[src/rtl/pipeline_controller_pkg.sv]
// Shared state encodings, control-bundle type and hazard helper for the
// mips32 pipeline controller.
package pipeline_controller_pkg;

    typedef enum logic [1:0] {
        RUN      = 2'd0,
        MD_WAIT  = 2'd1,
        MEM_WAIT = 2'd2
    } pipe_state_e;

    localparam logic [4:0] REG_ZERO = 5'd0;

    // One strobe per pipeline-register control plus the mult/div status bits.
    typedef struct packed {
        logic pc_write;
        logic if_id_write;
        logic if_id_flush;
        logic id_ex_write;
        logic id_ex_flush;
        logic ex_mem_write;
        logic ex_mem_flush;
        logic mem_wb_flush;
        logic md_busy;
        logic md_done;
    } pipe_ctrl_t;

    // Everything advances, nothing is squashed.
    localparam pipe_ctrl_t CTRL_RUN = '{
        pc_write: 1'b1, if_id_write: 1'b1, if_id_flush: 1'b0,
        id_ex_write: 1'b1, id_ex_flush: 1'b0, ex_mem_write: 1'b1,
        ex_mem_flush: 1'b0, mem_wb_flush: 1'b0, md_busy: 1'b0, md_done: 1'b0};

    // Nothing is written, every register loads a bubble: one cycle clears the pipe.
    localparam pipe_ctrl_t CTRL_RESET = '{
        pc_write: 1'b0, if_id_write: 1'b0, if_id_flush: 1'b1,
        id_ex_write: 1'b0, id_ex_flush: 1'b1, ex_mem_write: 1'b0,
        ex_mem_flush: 1'b1, mem_wb_flush: 1'b1, md_busy: 1'b0, md_done: 1'b0};

    // MEM waits on data memory: freeze everything up to EX/MEM, bubble into WB.
    localparam pipe_ctrl_t CTRL_MEM_STALL = '{
        pc_write: 1'b0, if_id_write: 1'b0, if_id_flush: 1'b0,
        id_ex_write: 1'b0, id_ex_flush: 1'b0, ex_mem_write: 1'b0,
        ex_mem_flush: 1'b0, mem_wb_flush: 1'b1, md_busy: 1'b0, md_done: 1'b0};

    // Mult/div holds EX: freeze front end, feed bubbles downstream of EX.
    localparam pipe_ctrl_t CTRL_MD_STALL = '{
        pc_write: 1'b0, if_id_write: 1'b0, if_id_flush: 1'b0,
        id_ex_write: 1'b0, id_ex_flush: 1'b0, ex_mem_write: 1'b1,
        ex_mem_flush: 1'b1, mem_wb_flush: 1'b0, md_busy: 1'b1, md_done: 1'b0};

    // A load in EX feeds a source of the instruction in ID; $0 never counts.
    function automatic logic load_use_hazard(input logic       mem_read_ex,
                                             input logic [4:0] rs_id,
                                             input logic [4:0] rt_id,
                                             input logic [4:0] rt_ex);
        return mem_read_ex && (rt_ex != REG_ZERO) &&
               ((rs_id == rt_ex) || (rt_id == rt_ex));
    endfunction

endpackage

[src/rtl/pipeline_controller_md_latency_counter.sv]
// Loadable down-counter that times how long a mult/div occupies EX.
module md_latency_counter
    import pipeline_controller_pkg::*;
#(
    parameter int CNT_W = 4
) (
    input  logic             clock,
    input  logic             reset,
    input  logic             load,
    input  logic [CNT_W-1:0] load_val,
    input  logic             enable,
    output logic             zero,
    output logic [CNT_W-1:0] count
);

    logic [CNT_W-1:0] count_q;
    logic [CNT_W-1:0] count_d;

    // Next count: a load wins over a decrement.
    always_comb begin
        // NOTE: assign a default first so no path leaves count_d unassigned (no latch).
        count_d = count_q;
        if (load) begin
            count_d = load_val;
        end else if (enable) begin
            count_d = count_q - CNT_W'(1);
        end
    end

    // Count register with synchronous clear.
    always_ff @(posedge clock) begin
        // NOTE: sequential state uses <= so every flop samples pre-edge values.
        if (reset) begin
            count_q <= '0;
        end else begin
            count_q <= count_d;
        end
    end

    assign zero  = (count_q == '0);
    assign count = count_q;

endmodule

[src/rtl/pipeline_controller.sv]
// Central stall/flush sequencer for the 5-stage mips32 pipeline.
// Optional build macro PIPELINE_CTRL_PERF_EN adds the stall and branch-flush
// performance counters; without it both counter ports are tied to zero.
module pipeline_controller
    import pipeline_controller_pkg::*;
#(
    parameter int MD_LATENCY = 4,
    parameter int CNT_W      = 4
) (
    input  logic        clock,
    input  logic        reset,
    input  logic [4:0]  rs_id,
    input  logic [4:0]  rt_id,
    input  logic [4:0]  rt_ex,
    input  logic        mem_read_ex,
    input  logic        branch_taken,
    input  logic        md_start,
    input  logic        dmem_req,
    input  logic        dmem_ready,
    output logic        pc_write,
    output logic        if_id_write,
    output logic        if_id_flush,
    output logic        id_ex_write,
    output logic        id_ex_flush,
    output logic        ex_mem_write,
    output logic        ex_mem_flush,
    output logic        mem_wb_flush,
    output logic        md_busy,
    output logic        md_done,
    output logic [31:0] stall_cycles,
    output logic [31:0] flush_count
);

    pipe_state_e      state_q;
    pipe_state_e      state_d;
    pipe_ctrl_t       ctrl;
    logic             md_load;
    logic             md_dec;
    logic             md_zero;
    logic [CNT_W-1:0] md_count;

    // The start cycle is the first of MD_LATENCY, and MD_WAIT ends on count 0.
    localparam logic [CNT_W-1:0] MD_LOAD_VAL = CNT_W'(MD_LATENCY - 2);

    // Pipeline FSM state register.
    always_ff @(posedge clock) begin
        if (reset) begin
            state_q <= RUN;
        end else begin
            state_q <= state_d;
        end
    end

    // Next state and strobes; priority in RUN is MEM stall > branch > mult/div > load-use.
    always_comb begin
        state_d = state_q;
        ctrl    = CTRL_RUN;
        md_load = 1'b0;
        if (reset) begin
            ctrl    = CTRL_RESET;
            state_d = RUN;
        end else begin
            unique case (state_q)
                RUN: begin
                    if (dmem_req && !dmem_ready) begin
                        ctrl    = CTRL_MEM_STALL;
                        state_d = MEM_WAIT;
                    end else if (branch_taken) begin
                        // The would-be load-use consumer is squashed, so no stall.
                        ctrl.if_id_flush = 1'b1;
                        ctrl.id_ex_flush = 1'b1;
                    end else if (md_start) begin
                        ctrl    = CTRL_MD_STALL;
                        md_load = 1'b1;
                        state_d = MD_WAIT;
                    end else if (load_use_hazard(mem_read_ex, rs_id, rt_id, rt_ex)) begin
                        ctrl.pc_write    = 1'b0;
                        ctrl.if_id_write = 1'b0;
                        ctrl.id_ex_flush = 1'b1;
                    end
                end
                MD_WAIT: begin
                    // Only bubbles sit downstream of EX, so branches and MEM requests are moot.
                    ctrl = CTRL_MD_STALL;
                    if (md_zero) begin
                        ctrl.md_done = 1'b1;
                        state_d      = RUN;
                    end
                end
                MEM_WAIT: begin
                    if (!dmem_ready) begin
                        ctrl = CTRL_MEM_STALL;
                    end else begin
                        state_d = RUN;
                    end
                end
                default: begin
                    state_d = RUN;
                end
            endcase
        end
    end

    assign md_dec = (state_q == MD_WAIT) && (md_count != '0);

    md_latency_counter #(
        .CNT_W (CNT_W)
    ) u_md_latency_counter (
        .clock    (clock),
        .reset    (reset),
        .load     (md_load),
        .load_val (MD_LOAD_VAL),
        .enable   (md_dec),
        .zero     (md_zero),
        .count    (md_count)
    );

    assign pc_write     = ctrl.pc_write;
    assign if_id_write  = ctrl.if_id_write;
    assign if_id_flush  = ctrl.if_id_flush;
    assign id_ex_write  = ctrl.id_ex_write;
    assign id_ex_flush  = ctrl.id_ex_flush;
    assign ex_mem_write = ctrl.ex_mem_write;
    assign ex_mem_flush = ctrl.ex_mem_flush;
    assign mem_wb_flush = ctrl.mem_wb_flush;
    assign md_busy      = ctrl.md_busy;
    assign md_done      = ctrl.md_done;

`ifdef PIPELINE_CTRL_PERF_EN
    logic [31:0] stall_cycles_q;
    logic [31:0] stall_cycles_d;
    logic [31:0] flush_count_q;
    logic [31:0] flush_count_d;
    logic        branch_flush;

    // Outside reset, IF/ID is only flushed by a taken branch.
    assign branch_flush = ctrl.if_id_flush && !reset;

    // Counter increments; both wrap naturally at 2^32.
    always_comb begin
        stall_cycles_d = stall_cycles_q + {31'd0, ~ctrl.pc_write};
        flush_count_d  = flush_count_q + {31'd0, branch_flush};
    end

    // Performance counter registers, cleared by reset.
    always_ff @(posedge clock) begin
        if (reset) begin
            stall_cycles_q <= '0;
            flush_count_q  <= '0;
        end else begin
            stall_cycles_q <= stall_cycles_d;
            flush_count_q  <= flush_count_d;
        end
    end

    assign stall_cycles = stall_cycles_q;
    assign flush_count  = flush_count_q;
`else
    assign stall_cycles = '0;
    assign flush_count  = '0;
`endif

endmodule

[config.mk]
export PLATFORM = ihp-sg13g2
export DESIGN_NAME = pipeline_controller
export DESIGN_NICKNAME = d
export VERILOG_FILES = /design/src/rtl/pipeline_controller_pkg.sv /design/src/rtl/pipeline_controller_md_latency_counter.sv /design/src/rtl/pipeline_controller.sv
export SDC_FILE = /design/constraint.sdc
export NUM_CORES = 1
export LEC_CHECK = 0
export ABC_AREA = 1
export BUFFER_PORTS_ARGS = -buffer_cell sg13g2_buf_4
export CAP_MARGIN = 10
export CORE_AREA = 20 20 83 86
export CTS_BUF_LIST = sg13g2_buf_8 sg13g2_buf_16
export CTS_CLUSTER_DIAMETER = 60
export DETAILED_ROUTE_END_ITERATION = 16
export DIE_AREA = 0 0 103 106
export PLACE_DENSITY = 0.8
export SYNTH_ARGS = -nofsm -noshare
export SYNTH_HDL_FRONTEND = slang
export SYNTH_SLANG_ARGS = --single-unit
export TNS_END_PERCENT = 50
[constraint.sdc]
create_clock -name clock -period 0.9 [get_ports clock]
set_input_delay 0 -clock clock [delete_from_list [all_inputs] [get_ports clock]]
set_output_delay 0 -clock clock [all_outputs]
set_load 0.1 [all_outputs]
[ihp-sg13g2_excerpts/config.mk]
# Excerpt of ihp-sg13g2/config.mk
# The design's config.mk overrides what is set with ?=.
export DONT_USE_CELLS += \
sg13g2_lgcp_1 \
sg13g2_sighold \
sg13g2_slgcp_1 \
sg13g2_dfrbp_2
export IO_PLACER_V ?= Metal2
export IO_PLACER_H ?= Metal3
export MIN_ROUTING_LAYER    ?= Metal2
export MAX_ROUTING_LAYER    ?= Metal5
[ihp-sg13g2_excerpts/tech.lef]
# Excerpt of ihp-sg13g2/lef/sg13g2_tech.lef
LAYER Metal2
  TYPE ROUTING ;
  DIRECTION VERTICAL ;
  PITCH 0.48 ;
  WIDTH 0.20 ;
END Metal2
LAYER Metal3
  TYPE ROUTING ;
  DIRECTION HORIZONTAL ;
  PITCH 0.42 ;
  WIDTH 0.20 ;
END Metal3
LAYER Metal4
  TYPE ROUTING ;
  DIRECTION VERTICAL ;
  PITCH 0.48 ;
  WIDTH 0.20 ;
END Metal4
LAYER Metal5
  TYPE ROUTING ;
  DIRECTION HORIZONTAL ;
  PITCH 0.42 ;
  WIDTH 0.20 ;
END Metal5
# Excerpt of ihp-sg13g2/lef/sg13g2_stdcell.lef
SITE CoreSite
  CLASS CORE ;
  SIZE 0.48 BY 3.78 ;
END CoreSite
[ihp-sg13g2_excerpts/setRC.tcl]
# Excerpt of ihp-sg13g2/setRC.tcl
# Resistance in kohm and capacitance in pF, per um of wire. Final timing uses extracted values instead.
set_layer_rc -layer Metal2 -resistance 2.53519E-03 -capacitance 1.69121E-04
set_layer_rc -layer Metal3 -resistance 1.54329E-03 -capacitance 1.82832E-04
set_layer_rc -layer Metal4 -resistance 6.31424E-04 -capacitance 1.66454E-04
set_layer_rc -layer Metal5 -resistance 6.84051E-04 -capacitance 8.57431E-05
set_wire_rc -signal -resistance 2.07259E-03 -capacitance 1.73072E-04
set_wire_rc -clock -resistance 2.48603E-03 -capacitance 1.44812E-04
[ihp-sg13g2_excerpts/cells.lib]
/* Excerpt of the cell library that the flow read, with its values unchanged. It holds, for a
   selection of cell families, the type with the most instances after synthesis (run 1). It also
   covers part of the worst setup path after synthesis (run 1). Some of that path's arcs have their
   delay table, with only the index points near the path's slews and loads. Everything else is left
   out. */
/* ihp-sg13g2/lib/sg13g2_stdcell_typ_1p20V_25C.lib */
library (sg13g2_stdcell_typ_1p20V_25C) {
  delay_model : table_lookup;
  capacitive_load_unit (1,pf);
  leakage_power_unit : "1pW";
  time_unit : "1ns";
  voltage_unit : "1V";
  nom_temperature : 25;
  nom_voltage : 1.2;
  operating_conditions (sg13g2_stdcell_typ_1p20V_25C) {
    process : 1;
    temperature : 25;
    voltage : 1.2;
  }
  lu_table_template (TIMING_DELAY_7x7ds1) {
    variable_1 : input_net_transition;
    variable_2 : total_output_net_capacitance;
  }
  cell (sg13g2_a21oi_2) {
    area : 14.5152;
    pin (Y) {
      direction : "output";
      function : "!((A1*A2)+B1)";
      max_capacitance : 0.6;
      timing () {
        related_pin : "A1";
        timing_sense : negative_unate;
        timing_type : combinational;
        cell_rise (TIMING_DELAY_7x7ds1) {
          index_1 ("0.0186, 0.0966, 0.174");
          index_2 ("0.078, 0.1296");
          values ( \
            "0.269002, 0.418546", \
            "0.301835, 0.45173", \
            "0.330107, 0.480263" \
          );
        }
      }
    }
    pin (A1) {
      direction : "input";
      capacitance : 0.00581304;
      rise_capacitance : 0.00575811;
      fall_capacitance : 0.00586796;
    }
    pin (A2) {
      direction : "input";
      capacitance : 0.00608028;
      rise_capacitance : 0.00617136;
      fall_capacitance : 0.0059892;
    }
    pin (B1) {
      direction : "input";
      capacitance : 0.00564011;
      rise_capacitance : 0.00578165;
      fall_capacitance : 0.00549856;
    }
  }
  cell (sg13g2_buf_1) {
    area : 7.2576;
    cell_leakage_power : 110.317;
    pin (X) {
      direction : "output";
      function : "A";
      max_capacitance : 0.3;
      timing () {
        related_pin : "A";
        timing_sense : positive_unate;
        timing_type : combinational;
        cell_rise (TIMING_DELAY_7x7ds1) {
          index_1 ("0.6408, 1.263");
          index_2 ("0.0648, 0.108");
          values ( \
            "0.363637, 0.483223", \
            "0.429152, 0.5489" \
          );
        }
      }
    }
    pin (A) {
      direction : "input";
      capacitance : 0.00226339;
      rise_capacitance : 0.00229273;
      fall_capacitance : 0.00223405;
    }
  }
  cell (sg13g2_dfrbpq_1) {
    area : 48.9888;
    pin (Q) {
      direction : "output";
      function : "IQ";
      max_capacitance : 0.3;
      timing () {
        related_pin : "CLK";
        timing_sense : non_unate;
        timing_type : rising_edge;
        cell_fall (TIMING_DELAY_7x7ds1) {
          index_1 ("0.0186, 0.0966");
          index_2 ("0.001, 0.0234");
          values ( \
            "0.154285, 0.209118", \
            "0.191894, 0.246853" \
          );
        }
      }
    }
    pin (CLK) {
      direction : "input";
      capacitance : 0.00276968;
      rise_capacitance : 0.00296935;
      fall_capacitance : 0.00253673;
    }
    pin (D) {
      direction : "input";
      capacitance : 0.00141962;
      rise_capacitance : 0.00140953;
      fall_capacitance : 0.00142972;
    }
    pin (RESET_B) {
      direction : "input";
      capacitance : 0.00508666;
      rise_capacitance : 0.00509659;
      fall_capacitance : 0.00507838;
    }
    ff (IQ,IQN) {
      clear : "RESET_B'";
      clocked_on : "CLK";
      next_state : "D";
    }
  }
  cell (sg13g2_inv_1) {
    area : 5.4432;
    cell_leakage_power : 63.0032;
    pin (Y) {
      direction : "output";
      function : "!(A)";
      max_capacitance : 0.3;
    }
    pin (A) {
      direction : "input";
      capacitance : 0.00286745;
      rise_capacitance : 0.0029192;
      fall_capacitance : 0.00281571;
    }
  }
  cell (sg13g2_inv_2) {
    area : 7.2576;
    pin (Y) {
      direction : "output";
      function : "!(A)";
      max_capacitance : 0.6;
      timing () {
        related_pin : "A";
        timing_sense : negative_unate;
        timing_type : combinational;
        cell_fall (TIMING_DELAY_7x7ds1) {
          index_1 ("0.0186, 0.0966");
          index_2 ("0.001, 0.0468");
          values ( \
            "0.0173028, 0.0716669", \
            "0.0342181, 0.117249" \
          );
        }
      }
    }
    pin (A) {
      direction : "input";
      capacitance : 0.00567488;
      rise_capacitance : 0.0057764;
      fall_capacitance : 0.00557335;
    }
  }
  cell (sg13g2_nand2_1) {
    area : 7.2576;
    cell_leakage_power : 81.2456;
    pin (Y) {
      direction : "output";
      function : "!(A*B)";
      max_capacitance : 0.3;
    }
    pin (A) {
      direction : "input";
      capacitance : 0.00288593;
      rise_capacitance : 0.00292764;
      fall_capacitance : 0.00284422;
    }
    pin (B) {
      direction : "input";
      capacitance : 0.00297812;
      rise_capacitance : 0.00309603;
      fall_capacitance : 0.0028602;
    }
  }
  cell (sg13g2_nor2_1) {
    area : 7.2576;
    cell_leakage_power : 82.9235;
    pin (Y) {
      direction : "output";
      function : "!(A+B)";
      max_capacitance : 0.3;
    }
    pin (A) {
      direction : "input";
      capacitance : 0.00304068;
      rise_capacitance : 0.00301218;
      fall_capacitance : 0.00306918;
    }
    pin (B) {
      direction : "input";
      capacitance : 0.00291906;
      rise_capacitance : 0.00299277;
      fall_capacitance : 0.00284534;
    }
  }
  cell (sg13g2_nor2_2) {
    area : 10.8864;
    pin (Y) {
      direction : "output";
      function : "!(A+B)";
      max_capacitance : 0.3;
      timing () {
        related_pin : "B";
        timing_sense : negative_unate;
        timing_type : combinational;
        cell_rise (TIMING_DELAY_7x7ds1) {
          index_1 ("0.0186, 0.0966");
          index_2 ("0.001, 0.0234, 0.039");
          values ( \
            "0.0310609, 0.0993172, 0.144975", \
            "0.0515849, 0.133242, 0.179925" \
          );
        }
      }
    }
    pin (A) {
      direction : "input";
      capacitance : 0.00580332;
      rise_capacitance : 0.0057576;
      fall_capacitance : 0.00584904;
    }
    pin (B) {
      direction : "input";
      capacitance : 0.00560432;
      rise_capacitance : 0.00575112;
      fall_capacitance : 0.00545751;
    }
  }
  cell (sg13g2_nor2b_2) {
    area : 12.7008;
    pin (Y) {
      direction : "output";
      function : "!(A+!B_N)";
      max_capacitance : 0.6;
      timing () {
        related_pin : "B_N";
        timing_sense : positive_unate;
        timing_type : combinational;
        cell_rise (TIMING_DELAY_7x7ds1) {
          index_1 ("0.0186, 0.0966");
          index_2 ("0.001, 0.0468");
          values ( \
            "0.0785573, 0.213982", \
            "0.116584, 0.252127" \
          );
        }
      }
    }
    pin (A) {
      direction : "input";
      capacitance : 0.00567165;
      rise_capacitance : 0.00582798;
      fall_capacitance : 0.00551533;
    }
    pin (B_N) {
      direction : "input";
      capacitance : 0.00268047;
      rise_capacitance : 0.00272502;
      fall_capacitance : 0.00263592;
    }
  }
  cell (sg13g2_xnor2_1) {
    area : 14.5152;
    cell_leakage_power : 194.767;
    pin (Y) {
      direction : "output";
      function : "!(A^B)";
      max_capacitance : 0.3;
    }
    pin (A) {
      direction : "input";
      capacitance : 0.00562179;
      rise_capacitance : 0.00565498;
      fall_capacitance : 0.0055886;
    }
    pin (B) {
      direction : "input";
      capacitance : 0.00508831;
      rise_capacitance : 0.00510961;
      fall_capacitance : 0.00506701;
    }
  }
}
* Cells and area after synthesis (run 1), for the excerpt's cell types *
cells by type
  library cell                   count  total area (µm²)
  buf_1                          65     471.7
  nand2_1                        18     130.6
  inv_1                          9      49.0
  nor2_1                         8      58.1
  xnor2_1                        7      101.6
  dfrbpq_1                       6      293.9
  a21oi_2                        3      43.5
  inv_2                          3      21.8
  nor2b_2                        2      25.4
  nor2_2                         1      10.9
  types not in the excerpt (11)  25     248.5
  total                          147    1455.1

* Slew, load and delay along the worst setup path after synthesis (run 1) *
No wires, ideal clock.

launch
  kind = reg2out
  launch clock arrival = 0.0000 ns

arc by arc
  library cell  timing arc  edges         slew at the input (ns)  fanout  load (pF)  cell delay (ns)  output arrival (ns)
  dfrbpq_1      CLK -> Q    rise -> fall  0.0000                  4       0.0146     0.1787           0.1787
  nor2_2        B -> Y      fall -> rise  0.0536                  2       0.0058     0.0563           0.2350
  nor2b_2       B_N -> Y    rise -> rise  0.0482                  2       0.0087     0.1158           0.3507
  inv_2         A -> Y      rise -> fall  0.0555                  2       0.0086     0.0366           0.3874
  a21oi_2       B1 -> Y     fall -> rise  0.0257                  2       0.0089     0.0662           0.4536
  inv_2         A -> Y      rise -> fall  0.0652                  1       0.0059     0.0350           0.4886
  a21oi_2       A1 -> Y     fall -> rise  0.0233                  2       0.1023     0.3414           0.8300
  nor2b_1       B_N -> Y    rise -> rise  0.4409                  2       0.1023     0.7609           1.5910
  buf_1         A -> X      rise -> rise  0.8419                  1       0.1000     0.4823           2.0733

end of the path
  arrival time = 2.0733 ns
  required time = 0.9000 ns
  setup slack = -1.1733 ns

==> results.toml, run 1 <==
[clock_network]
path_clk_slew_ns = 0.02
clock_path_buffers = 2
clkLatencyLatePin_ns = 0.12
tritoncts = "built"
htreeDepth = 1
cts_sinks = 6
cts-root-buf = "buf_8"
cts_buffers = 3

[sta]
max-slew-margin-rel_pct = 93.2
fin_crit_ns = 0.995
whs_ns = 0.0448
setup_ws_ns = -0.0951
hold_violations = 0
fin_worst_skew_ns = 0.00104
drv_fanout = 0
setup_tns_ns = -0.289
rsz0062_at_grt = "yes"
finalSetupViolCount = 5
final_max_slew_viol_count = 0
layout_worst_path_cycle_share_pct = 111
fmax_mhz = 1000
worst_pin_slew_ns = 0.171

[layout]
final_area_mm2 = 0.00220
final_util_pct = 58.3
final_cell_mix = "tielo, buf_4, nand2_1"
fill_cells = 227
drive_gt1_share_pct = 26.3
nets = 217
diodes = 0
area_growth_pct = 51.1
final_cells = 194
final_common_cell = "tielo"

[logic_synthesis]
synth.distinct_cells = 21
avgSynthCellArea_um2 = 9.90
ys_ff_latch = 6
synth_top_cell_by_area = "buf_1"
synth_top_area_share_pct = 32.4
synth_area_mm2 = 0.00146
ys_seq_area_share_pct = 20.2
syn-instance-count = 147
synthTopCellsByArea = "buf_1, dfrbpq_1, nand2_1"
ys_warn_count = 1

[setup_path]
endpoint_kind = "output pin"
crit_type = "register to output pin"
cpMaxStageDelayCell = "dfrbpq_2"
cp.arrival_ns = 1.00
cp_max_fo = 2
max_stage_delay_ns = 0.18
critPathRequiredTime_ns = 0.90
start_kind = "register"
path_cells = "nor2_2, nor2b_2, inv_2, a21oi_2, inv_2, a21oi_2, nor2b_2, buf_8"

[global_route]
grt_max_degree = 9
first_global_vias = 754
grt_pass1_wl_um = 5690
grt_overflow_total = 0
antenna_found_initial = 0
grt_use_total_pct = 5.14

[floorplanning]
io_pins = 96
taps = 0
num_rows = 16
core_mm2 = 0.00377
fp.dieW_um = 103
initial_core_util_pct = 38.6
fp.dieH_um = 106
dieArea_mm2 = 0.0109

[routing]
vias = 703
firstDrtPassIters = 2
wl_per_cell_um = 20.8
dr.first_iter.drc_count = 5
vias_per_cell = 3.62
finalWirelength_um = 4030
antenna_left = 0
drc = 0

[outcome]
outcome = "finished, violations left"
violations = "setup timing"

[worst_hold_path]
hold_class = "input port to register"

[power_and_ir_drop]
pwr-share-seq_pct = 23.5
cellLeakagePower_nw = 112
swShare_pct = 51.2
vdd_ir_drop_max_v = 0.00628
p_comb_share_pct = 55.9
p_int_uw = 786
power_switching_uw = 826
power_mw = 1.61
powerDensity_mw_per_mm2 = 733
power_frac_clock_pct = 20.6

[placed_design]
place_congestion = 0.583
port_buffers = 31
hpwlAfterDp_um = 3660
preCtsSetupSlack_ns = -0.00249
dpl.cell_count = 182
placed_area_mm2 = 0.00195

[run]
max-cap-violations = 0
## cell type report
type                            instances  area, um^2  area share, %
Multi-Input combinational cell         62         621           28.2
Timing Repair Buffer                   40         621           28.2
Tie cell                               70         508           23.1
Sequential cell                         6         298           13.5
Inverter                               12        76.2           3.47
Clock buffer                            3        70.8           3.22
Clock inverter                          1        5.44          0.248
## worst paths after layout
kind	from	end	slack, ns	cells past startpoint
hold / removal	reset	state_q[1]	0.04	2
hold reg to reg	u_md_latency_counter.count[2]	u_md_latency_counter.count[2]	0.33	2
setup reg to reg	state_q[0]	u_md_latency_counter.count[3]	0.05	7
setup / recovery	state_q[0]	pc_write	-0.1	8
## flip-flops by register name (all words and copies together) (netlist names)
register / count
state_q: 2
u_md_latency_counter.count: 4
## what timing repair did
item / in CTS / in global routing
cloned: 0 / 0
hold buffers: 0 / 0
hold endpoints to repair: 0 / 0
resized for setup: 4 / 8
pin swaps: 1 / 2
setup buffers: 5 / 5
endpoints found under the setup margin: 5 / 14
## power groups by stage
stage / Sequential [mW] / Clock, mW / Combinational [mW]
2_1_floorplan: 0.381 / 0 / 0.782
3_3_place_gp: 0.382 / 0 / 0.833
3_5_place_dp: 0.382 / 0 / 0.835
4_1_cts: 0.379 / 0.336 / 0.859
5_1_grt: 0.380 / 0.351 / 0.937
6_report: 0.379 / 0.332 / 0.901
## critical path: cells and delay by family, from the launching register on
family	cells	cell delay [ns]
AO/OA/AOI/OAI	2	0.14
flip-flops	1	0.18
buffers and inverters	3	0.21
AND/OR/NAND/NOR	3	0.35
## synthesized netlist by cell type
cell and n:
a22oi_1 1, nor2b_1 2, dfrbpq_1 6, nor3_1 4, xnor2_1 7, nand3_1 2, a21oi_1 7, tielo 1
inv_2 3, xor2_1 3, nor2_2 1, a21oi_2 3, nor3_2 1, o21ai_1 2, inv_1 9, tiehi 1
nand2b_1 1, nor2b_2 2, nand2_1 18, buf_1 65, nor2_1 8
## layer usage
layer | wire [um] | global-route usage [%] | vias to the layer above
Metal5 | 0 | 0 | -
Metal4 | 18 | 0 | 0
Metal3 | 1740 | 7.47 | 2
Metal2 | 2280 | 14.1 | 288
Metal1 | - | - | 413
## kinds of logic after synthesis
kind of cell / share of synthesized area, %
buffers and inverters: 37.3
xor gates and xnor gates: 9.98
and+or+nand+nor: 22.2
other: 0.998
DFF: 20.2
AOI/OAI and AO/OA: 9.35
Power figures use the tool's default switching activity.
==> run 2, diff against run 1 <==
GPL_ROUTABILITY_DRIVEN = 1   (was unset)
SETUP_SLACK_MARGIN = 0.02   (was unset)
==> run 2 against run 1 <==
Effect of this change:
- the run still ends with setup timing unresolved
- final area grew 0.17%
- total power grew 0.13%
- sequential power hardly changed
- maximum frequency grew 0.60%
- critical path type unchanged
==> results.toml, run 2 (synthesis gave the netlist of run 1 again) <==
[outcome]
outcome = "finished, violations left"
violations = "setup timing"

[floorplanning]
core_mm2 = 0.00377
taps = 0
io_pins = 96
fp.dieH_um = 106
dieArea_mm2 = 0.0109
fp.dieW_um = 103
initial_core_util_pct = 38.6
num_rows = 16

[clock_network]
tritoncts = "built"
htreeDepth = 1
cts_buffers = 3
clkLatencyLatePin_ns = 0.12
clock_path_buffers = 2
cts_sinks = 6
cts-root-buf = "buf_8"
path_clk_slew_ns = 0.02
holdBufCountCts = 0

[global_route]
grt_use_total_pct = 5.20
first_global_vias = 776
grt_pass1_wl_um = 5770
antenna_found_initial = 0
grt_overflow_total = 0
grt_max_degree = 9

[worst_hold_path]
hold_class = "input port to register"

[routing]
drc = 0
vias_per_cell = 3.62
wl_per_cell_um = 20.8
finalWirelength_um = 4030
dr.first_iter.drc_count = 10
vias = 703
firstDrtPassIters = 2
antenna_left = 0

[sta]
fin_crit_ns = 0.989
fmax_mhz = 1010
max-slew-margin-rel_pct = 93.3
fin_worst_skew_ns = 0.00111
hold_violations = 0
worst_pin_slew_ns = 0.168
layout_worst_path_cycle_share_pct = 110
final_max_slew_viol_count = 0
setup_ws_ns = -0.0891
setup_tns_ns = -0.291
finalSetupViolCount = 6
drv_fanout = 0
rsz0062_at_grt = "yes"

[layout]
largest_reg_flops = 4
final_common_cell = "tielo"
nets = 217
final_area_mm2 = 0.00220
fill_cells = 226
area_growth_pct = 51.4
final_util_pct = 58.4
final_cell_mix = "tielo, buf_4, nand2_1"
diodes = 0
final_cells = 194
multi_input_area_um2 = 624
seqCellArea_um2 = 298
drive_gt1_share_pct = 26.8

[power_and_ir_drop]
powerDensity_mw_per_mm2 = 733
vdd_ir_drop_max_v = 0.00628
swShare_pct = 51.2
power_mw = 1.61
p_comb_share_pct = 56.0
pwr-share-seq_pct = 23.5
power_switching_uw = 827
p_int_uw = 788
power_frac_clock_pct = 20.6
cellLeakagePower_nw = 112

[placed_design]
dpl.cell_count = 182
placed_area_mm2 = 0.00195
port_buffers = 31
place_congestion = 0.583
hpwlAfterDp_um = 3660

[setup_path]
path_delay_family = "simple AND/OR/NAND/NOR gates"
max_stage_delay_ns = 0.18
r2r_setup_slack_ns = 0.07
cpMaxStageDelayCell = "dfrbpq_2"
critical_path_cell_count = 8
cp-startpoint = "state_q[1]"
cp.buffers_inverters = 3
cp_max_fo = 2
r2r-end = "u_md_latency_counter.count[3]"
endpoint_kind = "output pin"
crit_path_end = "pc_write"
cp.arrival_ns = 0.99
r2r-start = "state_q[1]"
crit_type = "register to output pin"
reg2reg_depth = 7
start_kind = "register"
path_cells = "nor2_2, nor2b_2, inv_2, a21oi_2, inv_2, a21oi_2, nor2b_2, buf_8"
critPathRequiredTime_ns = 0.90

[run]
max-cap-violations = 0
[run 2: metrics by stage]
stage / hold slack, ns / setup slack (ns)
final: 0.0453 / -0.0891
after floorplan: 0.0527 / -0.667
after global routing: 0.0543 / -0.161
after global placement: 0.169 / 0.0352
after CTS: 0.0393 / -0.0928
after detailed placement: 0.167 / -0.00249
[run 2: what timing repair did]
| item | CTS | global route |
|---|---|---|
| hold endpoints to repair | 0 | 0 |
| pin swaps | 2 | 2 |
| resized for setup | 8 | 5 |
| setup buffers | 5 | 4 |
| endpoints found under the setup margin | 6 | 14 |
[run 2: worst min path at each step]
stage          startpoint    endpoint  slack, ns  cells past startpoint
2_1_floorplan       reset  state_q[0]       0.05                      1
3_3_place_gp        reset  state_q[0]       0.17                      2
3_5_place_dp        reset  state_q[0]       0.17                      2
4_1_cts             reset  state_q[0]       0.04                      2
5_1_grt             reset  state_q[0]       0.05                      2
6_report            reset  state_q[1]       0.05                      2
[run 2: worst reg2reg max path: stages (launching register included)]
cell and delay, ns:
dfrbpq_2 0.18, nor2_2 0.07, nor2b_2 0.12, nand3_1 0.13, inv_1 0.07, nor2_1 0.06
inv_2 0.04, nor3_1 0.04
[run 2: layout make-up]
class                      instances  share of cell area [%]
multi-input combinational         62                    28.3
timing repair buffer              40                    28.2
tie                               70                    23.1
sequential                         6                    13.5
inverter                          12                    3.46
clock buffer                       3                    3.21
clock inverter                     1                   0.247
[run 2: power groups by stage]
stage	registers, mW	clock network [mW]	logic, mW
finish	0.379	0.332	0.904
global route	0.379	0.351	0.940
CTS	0.379	0.336	0.873
detailed placement	0.382	0	0.835
global placement	0.382	0	0.833
floorplan	0.381	0	0.782
[run 2: per-layer routing]
metal   wire, um  track usage (%)
Metal2      2280             14.1
Metal4        18                0
Metal3      1730             7.70
Metal5         0                0
==> run 3, diff against run 2 <==
BUFFER_PORTS_ARGS = -buffer_cell sg13g2_buf_2   (was -buffer_cell sg13g2_buf_4)
==> run 3 against run 2 <==
Effect of this change:
- the flow still finishes with violations (setup timing)
- via count rose by 12%
- flip-flop and latch count unchanged
- worst setup slack worse by 0.060 ns
- hold slack better by 0.036 ns
- die area is the same
- clock-buffer cell count is the same
- register-to-register slack got worse by 0.19 ns
- cell count grew 3.1%
- utilization grew 1.3 points
- maximum frequency decreased by 5.7%
- first-iteration DRC count grew to 4.5 times the previous value
- clock power about the same
- critical endpoint unchanged
- largest power group unchanged
==> results.toml, run 3 (synthesis gave the netlist of run 1 again) <==
[global_route]
grt_max_degree = 9
grt_pass1_wl_um = 5980
grt_use_total_pct = 5.38
first_global_vias = 806
grt_overflow_total = 0
antenna_found_initial = 0

[clock_network]
cts_sinks = 6
clkLatencyLatePin_ns = 0.12
cts_buffers = 3
holdBufCountCts = 0
path_clk_slew_ns = 0.02
htreeDepth = 1
cts-root-buf = "buf_8"
tritoncts = "built"
clock_path_buffers = 2

[routing]
drc = 0
wl_per_cell_um = 22.0
vias_per_cell = 3.93
vias = 786
drt-metal2-wl_um = 2520
dr.first_iter.drc_count = 45
antenna_left = 0
firstDrtPassIters = 4
finalWirelength_um = 4390
routed-wl-metal3_um = 1780
route.metal4.wl_um = 96

[setup_path]
reg2reg_depth = 9
max_stage_delay_ns = 0.21
path_delay_family = "simple AND/OR/NAND/NOR gates"
cpMaxStageDelayCell = "nor2b_2"
r2r_setup_slack_ns = -0.12
crit_type = "register to output pin"
r2r-end = "u_md_latency_counter.count[0]"
r2r-start = "state_q[1]"
critPathRequiredTime_ns = 0.90
path_cells = "nor2_2, nor2b_2, inv_2, a21oi_2, inv_2, a21oi_2, nor2b_2, buf_16"
start_kind = "register"
endpoint_kind = "output pin"
cp.buffers_inverters = 3
cp_max_fo = 2
cp.arrival_ns = 1.05

[layout]
final_common_cell = "tielo"
largest_reg_flops = 4
fill_cells = 217
area_growth_pct = 54.7
final_area_mm2 = 0.00225
final_cell_mix = "tielo, buf_2, nand2_1"
final_util_pct = 59.7
drive_gt1_share_pct = 30.0
final_cells = 200
nets = 223
diodes = 0

[worst_hold_path]
worstHoldStart = "reset"
hold-path-endpoint = "state_q[0]"
whs_path_depth = 2
hold_class = "input port to register"

[sta]
layout_worst_path_cycle_share_pct = 117
max-slew-margin-rel_pct = 92.5
setup_ws_ns = -0.149
fin_crit_ns = 1.05
whs_ns = 0.0818
fin_worst_skew_ns = 0.000729
setup_tns_ns = -1.17
fmax_mhz = 953
drv_fanout = 0
finalSetupViolCount = 11
final_max_slew_viol_count = 0
worst_pin_slew_ns = 0.187
hold_violations = 0
rsz0062_at_grt = "yes"

[placed_design]
place_congestion = 0.583
placed_area_mm2 = 0.00200
port_buffers = 31
hpwlAfterDp_um = 3810
dpl.cell_count = 188
preCtsSetupSlack_ns = -0.0220

[floorplanning]
initial_core_util_pct = 38.6
dieArea_mm2 = 0.0109
io_pins = 96
core_mm2 = 0.00377
num_rows = 16
taps = 0
fp.dieH_um = 106
fp.dieW_um = 103

[power_and_ir_drop]
powerDensity_mw_per_mm2 = 733
vdd_ir_drop_max_v = 0.00517
cellLeakagePower_nw = 111
power_mw = 1.65

[outcome]
violations = "setup timing"
outcome = "finished, violations left"

[run]
max-cap-violations = 0
## run 3: per-layer routing
| metal | GRT usage, % | up-vias | share of wire, % |
|---|---|---|---|
| Metal4 | 0 | 0 | 2.2 |
| Metal5 | 0 | - | 0 |
| Metal1 | - | 425 | - |
| Metal3 | 7.60 | 21 | 41 |
| Metal2 | 15.1 | 340 | 57 |
## run 3: final cells by class
type | count | area [um^2] | area share, %
Timing Repair Buffer | 46 | 639 | 28.4
Clock inverter | 1 | 5.44 | 0.242
Sequential cell | 6 | 298 | 13.2
Clock buffer | 3 | 70.8 | 3.14
Tie cell | 70 | 508 | 22.6
Multi-Input combinational cell | 62 | 653 | 29.0
Inverter | 12 | 78.0 | 3.46
## run 3: report_power, final
group | switching (mW) | internal (mW) | total (mW)
clock network | 0.0860 | 0.248 | 0.334
registers | 0.00408 | 0.375 | 0.379
logic | 0.756 | 0.182 | 0.938
## run 3: worst reg2reg max path: cells and delay by family (launching register included)
kind,cells,stage delay (ns)
AOI/OAI and AO/OA,1,0.03
DFF,1,0.18
buffers and inverters,4,0.31
and+or+nand+nor,4,0.38
## run 3: worst max path at each step
stage | start | endpoint | slack, ns | depth (start not counted)
2_1_floorplan | state_q[1] | pc_write | -0.67 | 8
3_3_place_gp | state_q[1] | if_id_write | 0.008 | 8
3_5_place_dp | state_q[1] | pc_write | -0.02 | 8
4_1_cts | state_q[0] | pc_write | -0.15 | 8
5_1_grt | state_q[1] | pc_write | -0.22 | 8
6_report | state_q[1] | pc_write | -0.15 | 8
## run 3: what timing repair did
item,4_1_cts,5_1_grt
gates resized for setup,13,6
pin swaps,3,4
endpoints found under the setup margin,10,15
setup buffers,6,2
